This run uses the IHP SG13G2 PDK with a modified .lib file. The gates' delay, capacitance and power values were changed, so the results differ from those of the original IHP SG13G2. The other PDK files (.lef, .gds, wire RC) are unchanged.

===== src/rtl/tt_sram_responder.sv =====
// Synthesizable stand-in for the 1rw SRAM macro: flop-array storage cleared after
// reset, byte-masked writes, 1-cycle registered reads, sticky error flags and counters.
module tt_sram_responder #(
  parameter int DEPTH = 32,
  parameter int CNT_W = 16
) (
  input  logic             clk,
  input  logic             rst_n,
  input  logic             ram_csb0,
  input  logic             ram_web0,
  input  logic [3:0]       ram_wmask0,
  input  logic [8:0]       ram_addr0,
  input  logic [31:0]      ram_din0,
  output logic [31:0]      ram_dout0,
  output logic             busy,
  output logic             err_oob,
  output logic             err_busy,
  output logic [CNT_W-1:0] rd_count,
  output logic [CNT_W-1:0] wr_count
);

  localparam int               PTR_W    = (DEPTH > 1) ? $clog2(DEPTH) : 1;
  localparam logic [PTR_W-1:0] PTR_LAST = PTR_W'(DEPTH - 1);
  localparam logic [9:0]       DEPTH_L  = 10'(DEPTH);
  localparam logic [CNT_W-1:0] CNT_MAX  = {CNT_W{1'b1}};

  typedef enum logic {ST_CLEAR, ST_READY} state_t;

  state_t           state_reg;
  logic [PTR_W-1:0] ptr_reg;
  logic [31:0]      mem [0:DEPTH-1];

  logic             access;
  logic             in_range;
  logic             rd_en;
  logic             wr_en;
  logic [PTR_W-1:0] idx;
  logic [31:0]      wr_word;

  assign access   = ~ram_csb0;
  assign in_range = {1'b0, ram_addr0} < DEPTH_L;
  assign idx      = ram_addr0[PTR_W-1:0];
  assign rd_en    = (state_reg == ST_READY) && access && ram_web0;
  assign wr_en    = (state_reg == ST_READY) && access && !ram_web0;

  // Merge enabled byte lanes of the write data over the current word contents.
  generate
    for (genvar gi = 0; gi < 4; gi++) begin : g_lane
      assign wr_word[8*gi +: 8] = ram_wmask0[gi] ? ram_din0[8*gi +: 8] : mem[idx][8*gi +: 8];
    end
  endgenerate

  // Storage carries no reset; its contents are defined only by the clear sweep.
  always_ff @(posedge clk) begin
    if (state_reg == ST_CLEAR) begin
      mem[ptr_reg] <= '0;
    end else if (wr_en && in_range) begin
      mem[idx] <= wr_word;
    end
  end

  always_ff @(posedge clk or negedge rst_n) begin
    if (!rst_n) begin
      state_reg <= ST_CLEAR;
      ptr_reg   <= '0;
      busy      <= 1'b1;
      ram_dout0 <= '0;
      err_oob   <= 1'b0;
      err_busy  <= 1'b0;
      rd_count  <= '0;
      wr_count  <= '0;
    end else begin
      case (state_reg)
        ST_CLEAR: begin
          if (access) err_busy <= 1'b1;
          if (ptr_reg == PTR_LAST) begin
            state_reg <= ST_READY;
            busy      <= 1'b0;
          end else begin
            ptr_reg <= ptr_reg + 1'b1;
          end
        end
        default: begin
          if (access && !in_range) err_oob <= 1'b1;
          if (rd_en) begin
            ram_dout0 <= in_range ? mem[idx] : '0;
            if (rd_count != CNT_MAX) rd_count <= rd_count + 1'b1;
          end
          if (wr_en && wr_count != CNT_MAX) wr_count <= wr_count + 1'b1;
        end
      endcase
    end
  end

endmodule

===== config.mk =====
export PLATFORM = ihp-sg13g2
export DESIGN_NAME = tt_sram_responder
export DESIGN_NICKNAME = d
export VERILOG_FILES = /design/src/rtl/tt_sram_responder.sv
export SDC_FILE = /design/constraint.sdc
export NUM_CORES = 1
export LEC_CHECK = 0
export ABC_AREA = 1
export BUFFER_PORTS_ARGS = -buffer_cell sg13g2_buf_4
export CAP_MARGIN = 5
export CORE_ASPECT_RATIO = 1.2
export CORE_UTILIZATION = 25
export DETAILED_ROUTE_END_ITERATION = 12
export LIB_FILES = /design/modified/sg13g2_stdcell_typ_1p20V_25C.lib
export SLEW_MARGIN = 15
export SYNTH_ARGS = -nofsm -noshare
export SYNTH_HDL_FRONTEND = slang
export SYNTH_SLANG_ARGS = --single-unit

===== constraint.sdc =====
create_clock -name clk -period 0.95 [get_ports clk]
set_clock_uncertainty 0.05 [all_clocks]
set_input_delay 0 -clock clk [delete_from_list [all_inputs] [get_ports clk]]
set_output_delay 0 -clock clk [all_outputs]
set_load 0.01 [all_outputs]

===== ihp-sg13g2_excerpts/config.mk =====
# Excerpt of ihp-sg13g2/config.mk
# A value set with ?= is a default, which the design's own settings replace.
export DONT_USE_CELLS += \
sg13g2_lgcp_1 \
sg13g2_sighold \
sg13g2_slgcp_1 \
sg13g2_dfrbp_2
export MIN_ROUTING_LAYER    ?= Metal2
export MAX_ROUTING_LAYER    ?= Metal5

===== ihp-sg13g2_excerpts/tech.lef =====
# Excerpt of ihp-sg13g2/lef/sg13g2_tech.lef
LAYER Metal2
  TYPE ROUTING ;
  DIRECTION VERTICAL ;
  PITCH 0.48 ;
  WIDTH 0.20 ;
END Metal2
LAYER Metal3
  TYPE ROUTING ;
  DIRECTION HORIZONTAL ;
  PITCH 0.42 ;
  WIDTH 0.20 ;
END Metal3
LAYER Metal4
  TYPE ROUTING ;
  DIRECTION VERTICAL ;
  PITCH 0.48 ;
  WIDTH 0.20 ;
END Metal4
LAYER Metal5
  TYPE ROUTING ;
  DIRECTION HORIZONTAL ;
  PITCH 0.42 ;
  WIDTH 0.20 ;
END Metal5
# Excerpt of ihp-sg13g2/lef/sg13g2_stdcell.lef
SITE CoreSite
  CLASS CORE ;
  SIZE 0.48 BY 3.78 ;
END CoreSite

===== ihp-sg13g2_excerpts/setRC.tcl =====
# Excerpt of ihp-sg13g2/setRC.tcl
# kohm/um and pF/um, for estimates until the routed wires are extracted.
set_layer_rc -layer Metal2 -resistance 2.53519E-03 -capacitance 1.69121E-04
set_layer_rc -layer Metal3 -resistance 1.54329E-03 -capacitance 1.82832E-04
set_layer_rc -layer Metal4 -resistance 6.31424E-04 -capacitance 1.66454E-04
set_layer_rc -layer Metal5 -resistance 6.84051E-04 -capacitance 8.57431E-05
set_wire_rc -signal -resistance 2.07259E-03 -capacitance 1.73072E-04
set_wire_rc -clock -resistance 2.48603E-03 -capacitance 1.44812E-04

===== ihp-sg13g2_excerpts/modified/cells.lib =====
/* modified .lib (not the original values) */
/* An excerpt, not the whole library; the values are the modified ones that the flow read. Cells:
   for some kinds of gate, the type with the most total area after synthesis (run 1). Some cells of
   the worst setup path after layout (run 1) are included. Some of that path's arcs have their delay
   table, with only the index points near the path's slews and loads. Where several tables fit an
   arc's edges, the slowest sets its delay; tables that set no delay on this path are left out. The
   other tables are samples, cut to their first index points. Everything else is left out. */
/* /design/modified/sg13g2_stdcell_typ_1p20V_25C.lib (modified) */
library (sg13g2_stdcell_typ_1p20V_25C) {
  delay_model : table_lookup;
  capacitive_load_unit (1,pf);
  leakage_power_unit : "1pW";
  time_unit : "1ns";
  voltage_unit : "1V";
  nom_voltage : 1.2;
  power_lut_template (POWER_7x7ds1) {
    variable_1 : input_transition_time;
    variable_2 : total_output_net_capacitance;
  }
  lu_table_template (TIMING_DELAY_7x7ds1) {
    variable_1 : input_net_transition;
    variable_2 : total_output_net_capacitance;
  }
  power_lut_template (passive_POWER_7x1ds1) {
    variable_1 : input_transition_time;
  }
  cell (sg13g2_a21oi_1) {
    area : 9.072;
    cell_leakage_power : 103.029;
    pin (Y) {
      direction : "output";
      function : "!((A1*A2)+B1)";
      internal_power () {
        related_pin : "B1";
        rise_power (POWER_7x7ds1) {
          index_1 ("0.0186, 0.0966, 0.174");
          index_2 ("0.001, 0.0234, 0.039");
          values ( \
            "0.00205045, 0.00245955, 0.00242181", \
            "0.0019961, 0.00223201, 0.00227592", \
            "0.0021369, 0.00216202, 0.00221642" \
          );
        }
      }
    }
    pin (A1) {
      direction : "input";
      capacitance : 0.00244128;
      rise_capacitance : 0.0024186;
      fall_capacitance : 0.00246396;
    }
    pin (A2) {
      direction : "input";
      capacitance : 0.00247009;
      rise_capacitance : 0.00250761;
      fall_capacitance : 0.00243256;
    }
    pin (B1) {
      direction : "input";
      capacitance : 0.00233141;
      rise_capacitance : 0.00238853;
      fall_capacitance : 0.00227431;
    }
  }
  cell (sg13g2_a21oi_2) {
    area : 14.5152;
    pin (Y) {
      direction : "output";
      function : "!((A1*A2)+B1)";
      timing () {
        related_pin : "A2";
        timing_sense : negative_unate;
        timing_type : combinational;
        cell_fall (TIMING_DELAY_7x7ds1) {
          index_1 ("0.0186, 0.0966");
          index_2 ("0.001, 0.0468");
          values ( \
            "0.0203626, 0.0689625", \
            "0.0343502, 0.087656" \
          );
        }
      }
    }
    pin (A1) {
      direction : "input";
      capacitance : 0.00470856;
      rise_capacitance : 0.00466407;
      fall_capacitance : 0.00475305;
    }
    pin (A2) {
      direction : "input";
      capacitance : 0.00492503;
      rise_capacitance : 0.0049988;
      fall_capacitance : 0.00485125;
    }
    pin (B1) {
      direction : "input";
      capacitance : 0.00456849;
      rise_capacitance : 0.00468314;
      fall_capacitance : 0.00445383;
    }
  }
  cell (sg13g2_and2_1) {
    area : 9.072;
    cell_leakage_power : 158.251;
    pin (X) {
      direction : "output";
      function : "(A*B)";
      timing () {
        related_pin : "A";
        timing_sense : positive_unate;
        timing_type : combinational;
        cell_rise (TIMING_DELAY_7x7ds1) {
          index_1 ("0.0186, 0.0966, 0.174");
          index_2 ("0.001, 0.0234");
          values ( \
            "0.0444193, 0.0905049", \
            "0.0659864, 0.112724", \
            "0.0801394, 0.127431" \
          );
        }
      }
    }
    pin (A) {
      direction : "input";
      capacitance : 0.00261884;
      rise_capacitance : 0.0026207;
      fall_capacitance : 0.00261696;
    }
    pin (B) {
      direction : "input";
      capacitance : 0.0026122;
      rise_capacitance : 0.00266718;
      fall_capacitance : 0.00255722;
    }
  }
  cell (sg13g2_buf_2) {
    area : 9.072;
    cell_leakage_power : 110.742;
    pin (X) {
      direction : "output";
      function : "A";
      timing () {
        related_pin : "A";
        timing_sense : positive_unate;
        timing_type : combinational;
        cell_rise (TIMING_DELAY_7x7ds1) {
          index_1 ("0.0186, 0.0966");
          index_2 ("0.001, 0.0468, 0.078");
          values ( \
            "0.0313982, 0.0706731, 0.0951815", \
            "0.0523647, 0.0922449, 0.116726" \
          );
        }
      }
    }
    pin (A) {
      direction : "input";
      capacitance : 0.00288119;
      rise_capacitance : 0.0029293;
      fall_capacitance : 0.00283307;
    }
  }
  cell (sg13g2_dfrbpq_1) {
    area : 48.9888;
    cell_leakage_power : 433.939;
    pin (Q) {
      direction : "output";
      function : "IQ";
    }
    pin (CLK) {
      direction : "input";
      capacitance : 0.00304665;
      rise_capacitance : 0.00326629;
      fall_capacitance : 0.0027904;
      internal_power () {
        rise_power (passive_POWER_7x1ds1) {
          index_1 ("0.0186, 0.0966");
          values ( \
            "0.0154655, 0.0149247" \
          );
        }
      }
    }
    pin (D) {
      direction : "input";
      capacitance : 0.00156158;
      rise_capacitance : 0.00155048;
      fall_capacitance : 0.00157269;
    }
    pin (RESET_B) {
      direction : "input";
      capacitance : 0.00559533;
      rise_capacitance : 0.00560625;
      fall_capacitance : 0.00558622;
    }
    ff (IQ,IQN) {
      clear : "RESET_B'";
      clocked_on : "CLK";
      next_state : "D";
    }
  }
  cell (sg13g2_dfrbpq_2) {
    area : 50.8032;
    pin (Q) {
      direction : "output";
      function : "IQ";
      timing () {
        related_pin : "CLK";
        timing_sense : non_unate;
        timing_type : rising_edge;
        cell_rise (TIMING_DELAY_7x7ds1) {
          index_1 ("0.0186, 0.0966, 0.174");
          index_2 ("0.001, 0.0468");
          values ( \
            "0.095463, 0.13637", \
            "0.116866, 0.157767", \
            "0.131508, 0.1724" \
          );
        }
      }
    }
    pin (CLK) {
      direction : "input";
      capacitance : 0.00305697;
      rise_capacitance : 0.00327698;
      fall_capacitance : 0.00280028;
    }
    pin (D) {
      direction : "input";
      capacitance : 0.00156561;
      rise_capacitance : 0.00155466;
      fall_capacitance : 0.00157656;
    }
    pin (RESET_B) {
      direction : "input";
      capacitance : 0.00564379;
      rise_capacitance : 0.00565519;
      fall_capacitance : 0.0056343;
    }
    ff (IQ,IQN) {
      clear : "RESET_B'";
      clocked_on : "CLK";
      next_state : "D";
    }
  }
  cell (sg13g2_inv_1) {
    area : 5.4432;
    cell_leakage_power : 39.062;
    pin (Y) {
      direction : "output";
      function : "!(A)";
    }
    pin (A) {
      direction : "input";
      capacitance : 0.00346961;
      rise_capacitance : 0.00353223;
      fall_capacitance : 0.00340701;
    }
  }
  cell (sg13g2_inv_2) {
    area : 7.2576;
    pin (Y) {
      direction : "output";
      function : "!(A)";
      timing () {
        related_pin : "A";
        timing_sense : negative_unate;
        timing_type : combinational;
        cell_fall (TIMING_DELAY_7x7ds1) {
          index_1 ("0.0186, 0.0966, 0.174");
          index_2 ("0.001, 0.0468, 0.078");
          values ( \
            "0.0105547, 0.0437168, 0.0647552", \
            "0.020873, 0.0715219, 0.0945744", \
            "0.0262069, 0.0922259, 0.119323" \
          );
        }
      }
    }
    pin (A) {
      direction : "input";
      capacitance : 0.0068666;
      rise_capacitance : 0.00698944;
      fall_capacitance : 0.00674375;
    }
  }
  cell (sg13g2_mux2_1) {
    area : 18.144;
    cell_leakage_power : 187.218;
    pin (X) {
      direction : "output";
      function : "(!S*A0)+(S*A1)";
      timing () {
        related_pin : "S";
        timing_sense : negative_unate;
        timing_type : combinational;
        when : "(A0 * !A1)";
        cell_fall (TIMING_DELAY_7x7ds1) {
          index_1 ("0.0186, 0.0966");
          index_2 ("0.001, 0.0234, 0.039");
          values ( \
            "0.0748478, 0.110529, 0.130038", \
            "0.0928757, 0.128518, 0.148093" \
          );
        }
      }
      internal_power () {
        related_pin : "S";
        rise_power (POWER_7x7ds1) {
          index_1 ("0.0186, 0.0966");
          index_2 ("0.001, 0.0234");
          values ( \
            "0.00798756, 0.00832249", \
            "0.00790718, 0.00822512" \
          );
        }
      }
    }
    pin (A0) {
      direction : "input";
      capacitance : 0.00322544;
      rise_capacitance : 0.00327469;
      fall_capacitance : 0.00317617;
    }
    pin (A1) {
      direction : "input";
      capacitance : 0.00334615;
      rise_capacitance : 0.0033952;
      fall_capacitance : 0.00329709;
    }
    pin (S) {
      direction : "input";
      capacitance : 0.00585836;
      rise_capacitance : 0.00591204;
      fall_capacitance : 0.00580467;
    }
  }
  cell (sg13g2_nand2_1) {
    area : 7.2576;
    cell_leakage_power : 63.3716;
    pin (Y) {
      direction : "output";
      function : "!(A*B)";
    }
    pin (A) {
      direction : "input";
      capacitance : 0.00303023;
      rise_capacitance : 0.00307402;
      fall_capacitance : 0.00298643;
    }
    pin (B) {
      direction : "input";
      capacitance : 0.00312703;
      rise_capacitance : 0.00325083;
      fall_capacitance : 0.00300321;
    }
  }
  cell (sg13g2_nand2_2) {
    area : 10.8864;
    pin (Y) {
      direction : "output";
      function : "!(A*B)";
      timing () {
        related_pin : "A";
        timing_sense : negative_unate;
        timing_type : combinational;
        cell_fall (TIMING_DELAY_7x7ds1) {
          index_1 ("0.0186, 0.0966");
          index_2 ("0.001, 0.0468, 0.078");
          values ( \
            "0.0166554, 0.0770922, 0.116991", \
            "0.0291985, 0.101931, 0.142315" \
          );
        }
      }
    }
    pin (A) {
      direction : "input";
      capacitance : 0.0058712;
      rise_capacitance : 0.00596843;
      fall_capacitance : 0.00577398;
    }
    pin (B) {
      direction : "input";
      capacitance : 0.00599879;
      rise_capacitance : 0.00624993;
      fall_capacitance : 0.00574765;
    }
  }
  cell (sg13g2_nor2_1) {
    area : 7.2576;
    cell_leakage_power : 57.2172;
    pin (Y) {
      direction : "output";
      function : "!(A+B)";
    }
    pin (A) {
      direction : "input";
      capacitance : 0.00243254;
      rise_capacitance : 0.00240974;
      fall_capacitance : 0.00245534;
    }
    pin (B) {
      direction : "input";
      capacitance : 0.00233525;
      rise_capacitance : 0.00239422;
      fall_capacitance : 0.00227627;
    }
  }
  cell (sg13g2_nor3_2) {
    area : 16.3296;
    pin (Y) {
      direction : "output";
      function : "!(A+B+C)";
      timing () {
        related_pin : "C";
        timing_sense : negative_unate;
        timing_type : combinational;
        cell_rise (TIMING_DELAY_7x7ds1) {
          index_1 ("0.0186, 0.0966");
          index_2 ("0.001, 0.0468, 0.078");
          values ( \
            "0.0268528, 0.147045, 0.22664", \
            "0.0403259, 0.164047, 0.244058" \
          );
        }
      }
    }
    pin (A) {
      direction : "input";
      capacitance : 0.00460775;
      rise_capacitance : 0.00455513;
      fall_capacitance : 0.00466038;
    }
    pin (B) {
      direction : "input";
      capacitance : 0.00460144;
      rise_capacitance : 0.00460012;
      fall_capacitance : 0.00460275;
    }
    pin (C) {
      direction : "input";
      capacitance : 0.00445748;
      rise_capacitance : 0.00459452;
      fall_capacitance : 0.00432043;
    }
  }
  cell (sg13g2_o21ai_1) {
    area : 9.072;
    cell_leakage_power : 110.177;
    pin (Y) {
      direction : "output";
      function : "!((A1+A2)*B1)";
      timing () {
        related_pin : "A1";
        timing_sense : negative_unate;
        timing_type : combinational;
        cell_rise (TIMING_DELAY_7x7ds1) {
          index_1 ("0.0186, 0.0966, 0.174");
          index_2 ("0.001, 0.0234, 0.039");
          values ( \
            "0.0401049, 0.134176, 0.19859", \
            "0.057209, 0.153619, 0.218203", \
            "0.0683304, 0.170259, 0.235079" \
          );
        }
      }
    }
    pin (A1) {
      direction : "input";
      capacitance : 0.00269724;
      rise_capacitance : 0.00277134;
      fall_capacitance : 0.00262314;
    }
    pin (A2) {
      direction : "input";
      capacitance : 0.00267248;
      rise_capacitance : 0.00282203;
      fall_capacitance : 0.00252293;
    }
    pin (B1) {
      direction : "input";
      capacitance : 0.0025677;
      rise_capacitance : 0.0026397;
      fall_capacitance : 0.00249571;
    }
  }
  cell (sg13g2_tiehi) {
    area : 7.2576;
    cell_leakage_power : 54.0015;
    pin (L_HI) {
      direction : "output";
      function : "1";
    }
  }
  cell (sg13g2_xnor2_1) {
    area : 14.5152;
    cell_leakage_power : 112.965;
    pin (Y) {
      direction : "output";
      function : "!(A^B)";
      timing () {
        related_pin : "A";
        timing_sense : non_unate;
        timing_type : combinational;
        cell_rise (TIMING_DELAY_7x7ds1) {
          index_1 ("0.0186, 0.0966");
          index_2 ("0.001, 0.0234");
          values ( \
            "0.0429729, 0.147268", \
            "0.0647309, 0.172681" \
          );
        }
      }
    }
    pin (A) {
      direction : "input";
      capacitance : 0.00612775;
      rise_capacitance : 0.00616393;
      fall_capacitance : 0.00609157;
    }
    pin (B) {
      direction : "input";
      capacitance : 0.00554626;
      rise_capacitance : 0.00556947;
      fall_capacitance : 0.00552304;
    }
  }
}

(results with the modified .lib)
### After elaboration in Yosys (flattened, before gate mapping)

Memory sizes are Yosys's and may differ from the RTL's.
Index checks and enable logic that the tools add are counted.
Widths: inputs -> output; s select.

| storage, ports and cells | value |
|---|---|
| bits in writable memories | 1024 |
| logic and storage cells | 49 |
| input port bits | 49 |
| memories kept | 1 |
| register bits after elaboration | 73 |
| output and inout port bits | 67 |

| operators by class | value |
|---|---|
| muxes and demuxes | 14 |
| magnitude comparators | 1 |
| reductions and logical operators | 16 |
| bitwise operators | 3 |
| equal/unequal tests | 3 |
| add/subtract/negate cells | 3 |

Memory list:

| name | words | bits a word | rd ports | clocked after memory_dff | wr ports | line | source |
|---|---|---|---|---|---|---|---|
| mem | 32 | 32 | 1 | 0 | 1 | 31 | `logic [31:0] mem [0:DEPTH-1];` |

Operators with widths:

| operator | number |
|---|---|
| $mux 32 | 2 |
| $add 16x1->16 const B | 2 |
| $mux 8 | 4 |
| $ne 16x16->1 const B | 2 |
| $reduce_or 32->1 | 1 |
| $reduce_and 2->1 | 6 |
| $lt 9x6->1 const B | 1 |
| $mux 1 | 7 |
| $logic_and 1x1->1 | 6 |
| $add 5x1->5 const B | 1 |
| $eq 5x5->1 const B | 1 |
| $mux 5 | 1 |
| $not 1->1 | 3 |
| $reduce_and 3->1 | 1 |
| $logic_not 1->1 | 2 |

### Longest topological paths before layout

Gate-level depths: netlist (run 1).

| depth | value |
|---|---|
| depth after elaboration | 9 |
| depth in mapped cells | 19 |
| gate-level depth less buffers | 15 |

### Worst setup path after synthesis (run 1)

Ideal clock, no wire load.

| path | value |
|---|---|
| path kind | flip-flop to flip-flop |
| start point | reg state_reg |
| end point | mem mem[14][12] |
| path buffers | 7 |
| data required time | 833 ps |
| arrival time | 804 ps |
| library setup time | 67 ps |
| stages on the path, launching flop included | 19 |
| setup slack | 29 ps |
| clock period less this slack | 921 ps |
| cell sequence | dfrbpq_1 -> buf_8 -> inv_2 -> nor3_2 -> inv_2 -> nor2_2 -> buf_8 -> buf_8 -> a21oi_1 -> a21oi_1 -> inv_1 -> nor2_1 -> buf_2 -> nand2_1 -> buf_4 -> inv_1 -> buf_8 -> buf_8 -> mux2_1 |

| on the way | value |
|---|---|
| longest elaborated chain between the ends | 8 |
| elaborated cells between the ends (all ways) | 11 |
| classes of those cells | mux: 7; reduce/logical: 4 |

Ends and longest elaborated chain:

| what | line | source |
|---|---|---|
| start, declared | 29 | `state_t state_reg;` |
| start signal, assigned | 64 | `state_reg <= ST_CLEAR;` |
| start signal, assigned | 77 | `state_reg <= ST_READY;` |
| $logic_and 1x1->1 (2 in series) | 44 | `assign wr_en = (state_reg == ST_READY) && access && !ram_web0;` |
| $logic_and 1x1->1 | 57 | `end else if (wr_en && in_range) begin` |
| $mux 1 | 57 |  |
| $mux 1 | 55 | `if (state_reg == ST_CLEAR) begin` |
| $mux 1 (not written as such) | 58 | `mem[idx] <= wr_word;` |
| $reduce_or 32->1 (no line) | n/a |  |
| $mux 32 (no line), or another cell as far along | n/a |  |
| end, declared | 31 |  |

Parallel ways exist; a longest one is shown, timed or not.

### Worst setup path in the final report (run 1)

| path | value |
|---|---|
| start point | reg state_reg |
| end point | mem mem[18][25] |

Same word-level chain as after synthesis.

### Use of the excerpt's cells after synthesis (run 1)

Cells by type:

| cell type | number | total area (um2) |
|---|---|---|
| dfrbpq_1 | 1097 | 53740.7 |
| a21oi_1 | 979 | 8881.5 |
| mux2_1 | 388 | 7039.9 |
| o21ai_1 | 716 | 6495.6 |
| nor2_1 | 695 | 5044.0 |
| nand2_1 | 502 | 3643.3 |
| inv_1 | 540 | 2939.3 |
| buf_2 | 252 | 2286.1 |
| xnor2_1 | 14 | 203.2 |
| a21oi_2 | 13 | 188.7 |
| inv_2 | 22 | 159.7 |
| nor3_2 | 8 | 130.6 |
| nand2_2 | 8 | 87.1 |
| and2_1 | 1 | 9.1 |
| tiehi | 1 | 7.3 |
| other types (17) | 692 | 7527.5 |
| all cells | 5928 | 98383.6 |

### Slew, load and delay along the final worst setup path (run 1)

Loads are pin plus wire capacitance. Wire resistance can move a delay away from a plain table lookup.

| start of the path | value |
|---|---|
| path kind | flip-flop to flip-flop |
| launch clock arrival | 0.2249 ns |

Arcs:

| cell type | timing arc | transitions | wire delay to the input (ns) | slew at the input (ns) | fanout | load capacitance (pF) | arc delay (ns) |
|---|---|---|---|---|---|---|---|
| dfrbpq_2 | CLK->Q | rise->rise | 0.0000 | 0.0137 | 2 | 0.0112 | 0.1032 |
| inv_2 | A->Y | rise->fall | 0.0001 | 0.0210 | 2 | 0.0082 | 0.0161 |
| nor3_2 | C->Y | fall->rise | 0.0001 | 0.0112 | 2 | 0.0131 | 0.0572 |
| inv_2 | A->Y | rise->fall | 0.0002 | 0.0654 | 2 | 0.0087 | 0.0241 |
| nor2_2 | B->Y | fall->rise | 0.0001 | 0.0162 | 1 | 0.0128 | 0.0383 |
| buf_8 | A->X | rise->rise | 0.0002 | 0.0405 | 5 | 0.0582 | 0.0486 |
| buf_2 | A->X | rise->rise | 0.0031 | 0.0240 | 1 | 0.0139 | 0.0438 |
| buf_8 | A->X | rise->rise | 0.0003 | 0.0217 | 2 | 0.0223 | 0.0368 |
| a21oi_2 | A2->Y | rise->fall | 0.0001 | 0.0136 | 3 | 0.0164 | 0.0356 |
| buf_1 | A->X | fall->fall | 0.0001 | 0.0338 | 1 | 0.0067 | 0.0410 |
| nor2_2 | B->Y | fall->rise | 0.0001 | 0.0170 | 1 | 0.0091 | 0.0320 |
| inv_2 | A->Y | rise->fall | 0.0001 | 0.0308 | 2 | 0.0202 | 0.0270 |
| nor2_2 | B->Y | fall->rise | 0.0003 | 0.0231 | 3 | 0.0271 | 0.0646 |
| buf_2 | A->X | rise->rise | 0.0008 | 0.0727 | 1 | 0.0116 | 0.0550 |
| nand2_2 | A->Y | rise->fall | 0.0002 | 0.0203 | 3 | 0.0290 | 0.0538 |
| inv_4 | A->Y | fall->rise | 0.0004 | 0.0568 | 4 | 0.0719 | 0.0514 |
| buf_16 | A->X | rise->rise | 0.0005 | 0.0527 | 7 | 0.0840 | 0.0477 |
| buf_2 | A->X | rise->rise | 0.0014 | 0.0193 | 1 | 0.0158 | 0.0441 |
| mux2_1 | S->X | rise->fall | 0.0003 | 0.0236 | 1 | 0.0038 | 0.0804 |

| at the end point | value |
|---|---|
| arrival time | 1.1340 ns |
| data required time | 1.0656 ns |
| setup slack | -0.0684 ns |

(results with the modified .lib)
==> metrics.txt, run 1 <==
LEAKAGE 15.63 uW; initial antenna violation count 2; area leader, netlist dfrbpq_1; Ys Warns 1; Nets between 8000 and 9000; Worst VDD drop 0.05224 V; starting density of the core 25.13%; top-area cell type share of the netlist area 54.62%; outcome finished with violations; Post-DP HPWL 195500 um; Initial DRC Count 3150; Max Cap Violations 0; Place WS -0.3445 ns; Core Rows 181; post-route cell area 133100 sq um; Worst setup EP type register; fmax 981.9 MHz; final hold viol count 0; worst setup margin -0.06840 ns; Synth area leaders dfrbpq_1 (55%), a21oi_1 (9.0%), mux2_1 (7.2%); clk sinks between 1000 and 1500; Root Buffer buf_16; CORE AREA 391500 sq um; Core Util, Final about a third; chip height 722.2 um; worst min path class input port to asynchronous set/reset pin; number of global-route vias before repair 46520; Routability Congestion 0.4910; wire per inst 31.90 um; largest register by flop count mem; Die Wd 607.7 um; share of layout cells above drive strength 1 about 18%; Clock transition at path regs 0.01 ns; Cell Area, Placed about 120000 sq um; slew margin rel. between 90% and 100%; DRC 0; biggest regs mem: 1024 flops, ram_dout0: 32 flops; Worst Setup Start Kind register; Total Routing Usage GR 7.276%; Largest register FFs ~1000; Clock Latency Late Sink around 0.24 ns; Mean Syn Cell Area 16.60 sq um; ANT nets after route 0; period utilisation layout 107.2%; Via Count 47400; # IOs 116; CTS Buffer Depth 4; n_taps 0; post-synthesis sequential area ratio a little over half; # H-tree levels 5; pins over their fanout limit 1; final WL 256800 um; RSZ-0062 raised after global routing true; vias per cell 5.887; Post-Syn Area slightly below 100000 sq um; CP Data Arrival Time 1.13 ns; cts bufs inserted 187; Area Overhead vs Synth 35.32%; port bufs 115; final setup violation count 547; number of synthesized register bits 1097; failing checks fanout limit, setup timing; first-pass GRT wire length 369200 um; Worst Path Max Fanout 7; Crit path required time 1.07 ns; total grt overflow 0; first-pass detailed-route iteration total 5; Worst Tran Pin Value between 0.15 and 0.2 ns; Synth Instances 5928; crit path kind register to register; PwrDens 1125 nW/um^2; R2R cell count 18; CTS tree built; Netlist cell types 32; minimum clock period 1.018 ns; largest net degree at the start of global routing 17; Max Slew Vio Count 0; die area 438900 sq um
==> cell families after synthesis <==
family / Yosys count / synth area share (%)
simple gates: 1476 / 11.55
other cells: 1 / 0.007377
mux: 388 / 7.156
buf+inv: 1127 / 9.197
xor+xnor: 18 / 0.2656
flops: 1097 / 54.62
compound gates: 1821 / 17.20
==> layout make-up <==
class | count | area (sq um)
tie cells | 1024 | 7432
clock inverters | 1 | 5.443
fillers | 24520 | 258300
multi-input cells | 3703 | 36260
inverters | 571 | 3475
repair buffers | 1456 | 23230
clock buffers | 198 | 8981
diodes | 1 | 5.443
flip-flops and latches | 1097 | 53750
==> Yosys cell counts <==
master and n:
nand3b_1 8, tiehi 1, o21ai_1 716, buf_2 252, xnor2_1 14, a21o_1 35, nand3_1 110, nand4_1 2
buf_1 161, nand2_2 8, nor2_2 21, buf_4 110, a221oi_1 18, xor2_1 4, and2_1 1, nor4_1 1
nor2b_1 46, nor3_1 61, nand2_1 502, inv_1 540, mux2_1 388, buf_8 32, a21oi_1 979, nor2_1 695
nand2b_1 13, dfrbpq_1 1097, a22oi_1 60, a21oi_2 13, inv_2 22, buf_16 1, nor3_2 8, inv_4 9
==> path summary, 6_finish.rpt <==
kind	end	startpoint	slack, ns
max in group asynchronous	ram_dout0[27]	rst_n	0.44
min reg2reg	mem[13][15]	mem[13][15]	0.10
max reg2reg	mem[18][25]	state_reg	-0.07
max	mem[18][25]	state_reg	-0.07
min	ram_dout0[3]	rst_n	0.10
min in group clk	mem[13][15]	mem[13][15]	0.10
==> through the flow <==
stage / setup TNS [ns] / hold slack (ns) / cells / power (uW)
2_1_floorplan: 0 / 0.005295 / 6951 / 92660
3_3_place_gp: -54.80 / 0.08462 / 7688 / 95790
3_5_place_dp: -104.13 / 0.08434 / 7693 / 95890
4_1_cts: -1.333 / 0.005217 / 7992 / 149600
5_1_grt: -79.31 / 0.04473 / 8050 / 152200
6_report: -11.40 / 0.1018 / 8051 / 149800
==> layer usage <==
metal | vias up | share of wire (%) | routed length (um) | global-route usage, %
Metal4 | 26 | 4.9 | 12710 | 0.3880
Metal3 | 1602 | 45 | 115600 | 12.03
Metal1 | 23740 | - | - | -
Metal2 | 22020 | 50 | 128200 | 17.12
Metal5 | - | 0.099 | 255 | 0
==> layout by cell type (no fill, tap or decap), drive strengths merged <==
cell type,count
dlygate4sd3,48
xnor2,14
nor2,716
a21oi,992
nor3,69
nand2b,13
a22oi,60
xor2,4
mux2,388
nand4,2
inv,572
a221oi,18
buf,1606
tiehi,1024
nand2,510
nor4,1
nor2b,46
antennanp,1
and2,1
a21o,35
nand3b,8
dfrbpq,1097
nand3,110
o21ai,716
==> where the power goes <==
group / internal, uW / switching, uW
Sequential: 88900 / 375
Combinational: 2990 / 3700
Clock: 37800 / 16100
==> what timing repair did <==
action	in CTS	in global routing
gates resized for setup	264	299
endpoints found under the setup margin	791	1038
pin swaps	39	71
hold buffers	48	0
setup buffers	59	67
hold endpoints to repair	1142	0
==> critical path, stage by stage, from the launching register on <==
cell and delay (ns):
dfrbpq_2 0.10, inv_2 0.02, nor3_2 0.06, inv_2 0.02, nor2_2 0.04, buf_8 0.05
buf_2 0.04, buf_8 0.04, a21oi_2 0.04, buf_1 0.04, nor2_2 0.03, inv_2 0.03
nor2_2 0.06, buf_2 0.06, nand2_2 0.05, inv_4 0.05, buf_16 0.05, buf_2 0.04
mux2_1 0.08
No activity file was read; power rests on OpenSTA's default activity.
==> inputs of run 2 (changes only) <==
--- a/config.mk
+++ b/config.mk
@@ -12,6 +12,7 @@
 export CORE_UTILIZATION = 25
 export DETAILED_ROUTE_END_ITERATION = 12
 export LIB_FILES = /design/modified/sg13g2_stdcell_typ_1p20V_25C.lib
+export SETUP_SLACK_MARGIN = 0.02
 export SLEW_MARGIN = 15
 export SYNTH_ARGS = -nofsm -noshare
 export SYNTH_HDL_FRONTEND = slang
(results with the modified .lib)
==> run 2 against run 1 <==
Against the previous run:
- the run still ends with fanout limit, setup timing unresolved
- highest routed layer unchanged
- power rose by 0.14%
- sequential cell count did not move
- fmax fell by 2.3%
- non-clock buffer count rose by 70
==> metrics.txt, run 2 (synthesized netlist as in run 1, its figures left out) <==
net switching power 20290 uW (+0.75%); minimum clock period 1.043 ns (+0.02450 ns); final hold viol count 0 (unchanged); Core Util, Final 35.16% (+1.1 points); Clock Latency Late Sink 0.24 ns (about the same); cell family with most CP delay buffers and inverters; Max Cap Violations 0 (unchanged); Largest register FFs 1024 (unchanged); CP max stage delay 0.10 ns (about the same); cts bufs inserted 187 (unchanged); Worst Tran Pin Value 0.1830 ns (+0.003288 ns); Core Rows 181 (unchanged); ANT nets after route 0 (unchanged); placed insts 7693 (unchanged); worst setup margin -0.09290 ns (-0.02450 ns); Total Routing Usage GR 7.299% (+0.023 points); Worst VDD drop 0.03539 V (-32%); CTS Buffer Depth 4 (unchanged); n_taps 0 (unchanged); starting density of the core 25.13% (unchanged); chip height 722.2 um (unchanged); share of power burned in registers 59.5% (about the same); leading cell type in the layout, fill and taps excluded dfrbpq_1; Die Wd 607.7 um (unchanged); worst min path class input port to asynchronous set/reset pin; port bufs 115 (unchanged); outcome finished with violations; worst setup path startpoint state_reg; CORE AREA 391500 sq um (unchanged); # IOs 116 (unchanged); Worst Path Max Fanout 7 (unchanged); CTS tree built; Worst path slowest cell dfrbpq_2; clock network fraction of total power 36.0% (about the same); Max Slew Vio Count 0 (unchanged); total grt overflow 0 (unchanged); slew margin rel. 92.70% (-0.13 points); DRC 0 (unchanged); RSZ-0062 raised after global routing true; Via Count 47890 (+1.0%); LEAKAGE 15.47 uW (-1.0%); period utilisation layout 109.8% (+2.6 points); Comb power frac 4.5% (about the same); Crit path required time 1.07 ns (about the same); Sw Ratio 13.53% (+0.083 points); commonest non-fill, non-tap cells in the layout dfrbpq_1 (1093), tiehi (1024), a21oi_1 (934); failing checks fanout limit, setup timing; crit path kind register to register; share of layout cells above drive strength 1 20.80% (+3.0 points); clk sinks 1097 (unchanged); Initial DRC Count 3261 (+3.5%); wire per inst 32.21 um (+0.97%); CP Cell Sequence inv_2, nor3_2, inv_2, nor2_2, buf_8, buf_16, a21oi_2, buf_1, nor2_2, inv_2, nor2_2, inv_2, buf_1, nor2_2, buf_2, buf_8, buf_1, buf_8, mux2_1; fmax 958.9 MHz (-2.3%); Area Overhead vs Synth 39.89%; CP Data Arrival Time 1.16 ns (+0.03 ns); final setup violation count 426 (-22%); cell internal pwr 129700 uW (about the same); final WL 261600 um (+1.9%); Worst Setup Start Kind register; pins over their fanout limit 1 (unchanged); reg2reg start state_reg; Post-DP HPWL 195500 um (unchanged); PwrDens 1090 nW/um^2 (-3.1%); Clock transition at path regs 0.01 ns (about the same); first-pass detailed-route iteration total 5 (unchanged); initial antenna violation count 2 (unchanged); Nets 8159 (+0.87%); biggest regs mem: 1024 flops, ram_dout0: 32 flops; Root Buffer buf_16; vias per cell 5.897 (+0.17%); worst path buffer plus inverter count 12 (+1); number of global-route vias before repair 46650 (+0.29%); largest net degree at the start of global routing 17 (unchanged); die area 438900 sq um (unchanged); Worst setup EP type register; Routability Congestion 0.4910 (unchanged); largest register by flop count mem; # H-tree levels 5 (unchanged); first-pass GRT wire length 370400 um (+0.31%); Post-Layout Cell Count 8121 (+0.87%)
-- run 2: power groups by stage --
stage	combinational, uW	clock [uW]	sequential, uW
2_1_floorplan	3050	0	89600
3_3_place_gp	6210	0	89600
3_5_place_dp	6290	0	89600
4_1_cts	6500	53900	89200
5_1_grt	7390	55700	89200
6_report	6820	53900	89200
-- run 2: layout make-up --
type / instances / area, sq um
diodes: 1 / 5.443
clock buffers: 198 / 8981
flip-flops and latches: 1097 / 53750
fillers: 24080 / 253800
inverters: 571 / 3612
repair buffers: 1526 / 26830
clock inverters: 1 / 5.443
multi-input cells: 3703 / 37020
tie cells: 1024 / 7432
-- run 2: what timing repair did --
item                                    4_1_cts  5_1_grt
endpoints found under the setup margin      927     1048
resized for setup                           354      635
setup buffers                                77      123
pin swaps                                    55      156
hold buffers                                 48        0
hold endpoints to repair                   1142        0
-- run 2: metrics by stage --
step           hold slack (ns)  TNS (ns)  cell area (sq um)  total power [uW]  worst slack, ns
6_report               0.09741    -6.821             137600            150000         -0.09290
5_1_grt                0.04070    -67.76             137600            152300          -0.1307
4_1_cts               0.005217    -1.623             131200            149600         -0.03444
3_5_place_dp           0.08434   -104.13             117800             95890          -0.3445
3_3_place_gp           0.08462    -54.80             117700             95790          -0.1727
2_1_floorplan         0.005295         0             105800             92660          0.02946
-- run 2: worst paths after layout --
path | to | slack (ns) | cells past startpoint
setup / recovery | mem[9][0] | -0.09 | 19
hold / removal | ram_dout0[3] | 0.1 | 2
setup reg to reg | mem[9][0] | -0.09 | 19
hold reg to reg | mem[13][15] | 0.1 | 2
max in group asynchronous | ram_dout0[27] | 0.44 | 5
min in group clk | mem[13][15] | 0.10 | 2
-- run 2: worst register-to-register path: cells and delay by family, from the launching register on --
kind | cells | stage delay [ns]
compound gates | 1 | 0.03
buf+inv | 12 | 0.45
flops | 1 | 0.10
mux | 1 | 0.08
simple gates | 5 | 0.26
-- run 2: metal layers --
layer / up-vias / part of all wire (%) / wire length, um / GRT usage, %
Metal1: 23890 / - / - / -
Metal3: 1684 / 44 / 116200 / 12.03
Metal5: - / 0.067 / 175 / 0
Metal2: 22290 / 50 / 130700 / 17.21
Metal4: 30 / 5.5 / 14470 / 0.3992
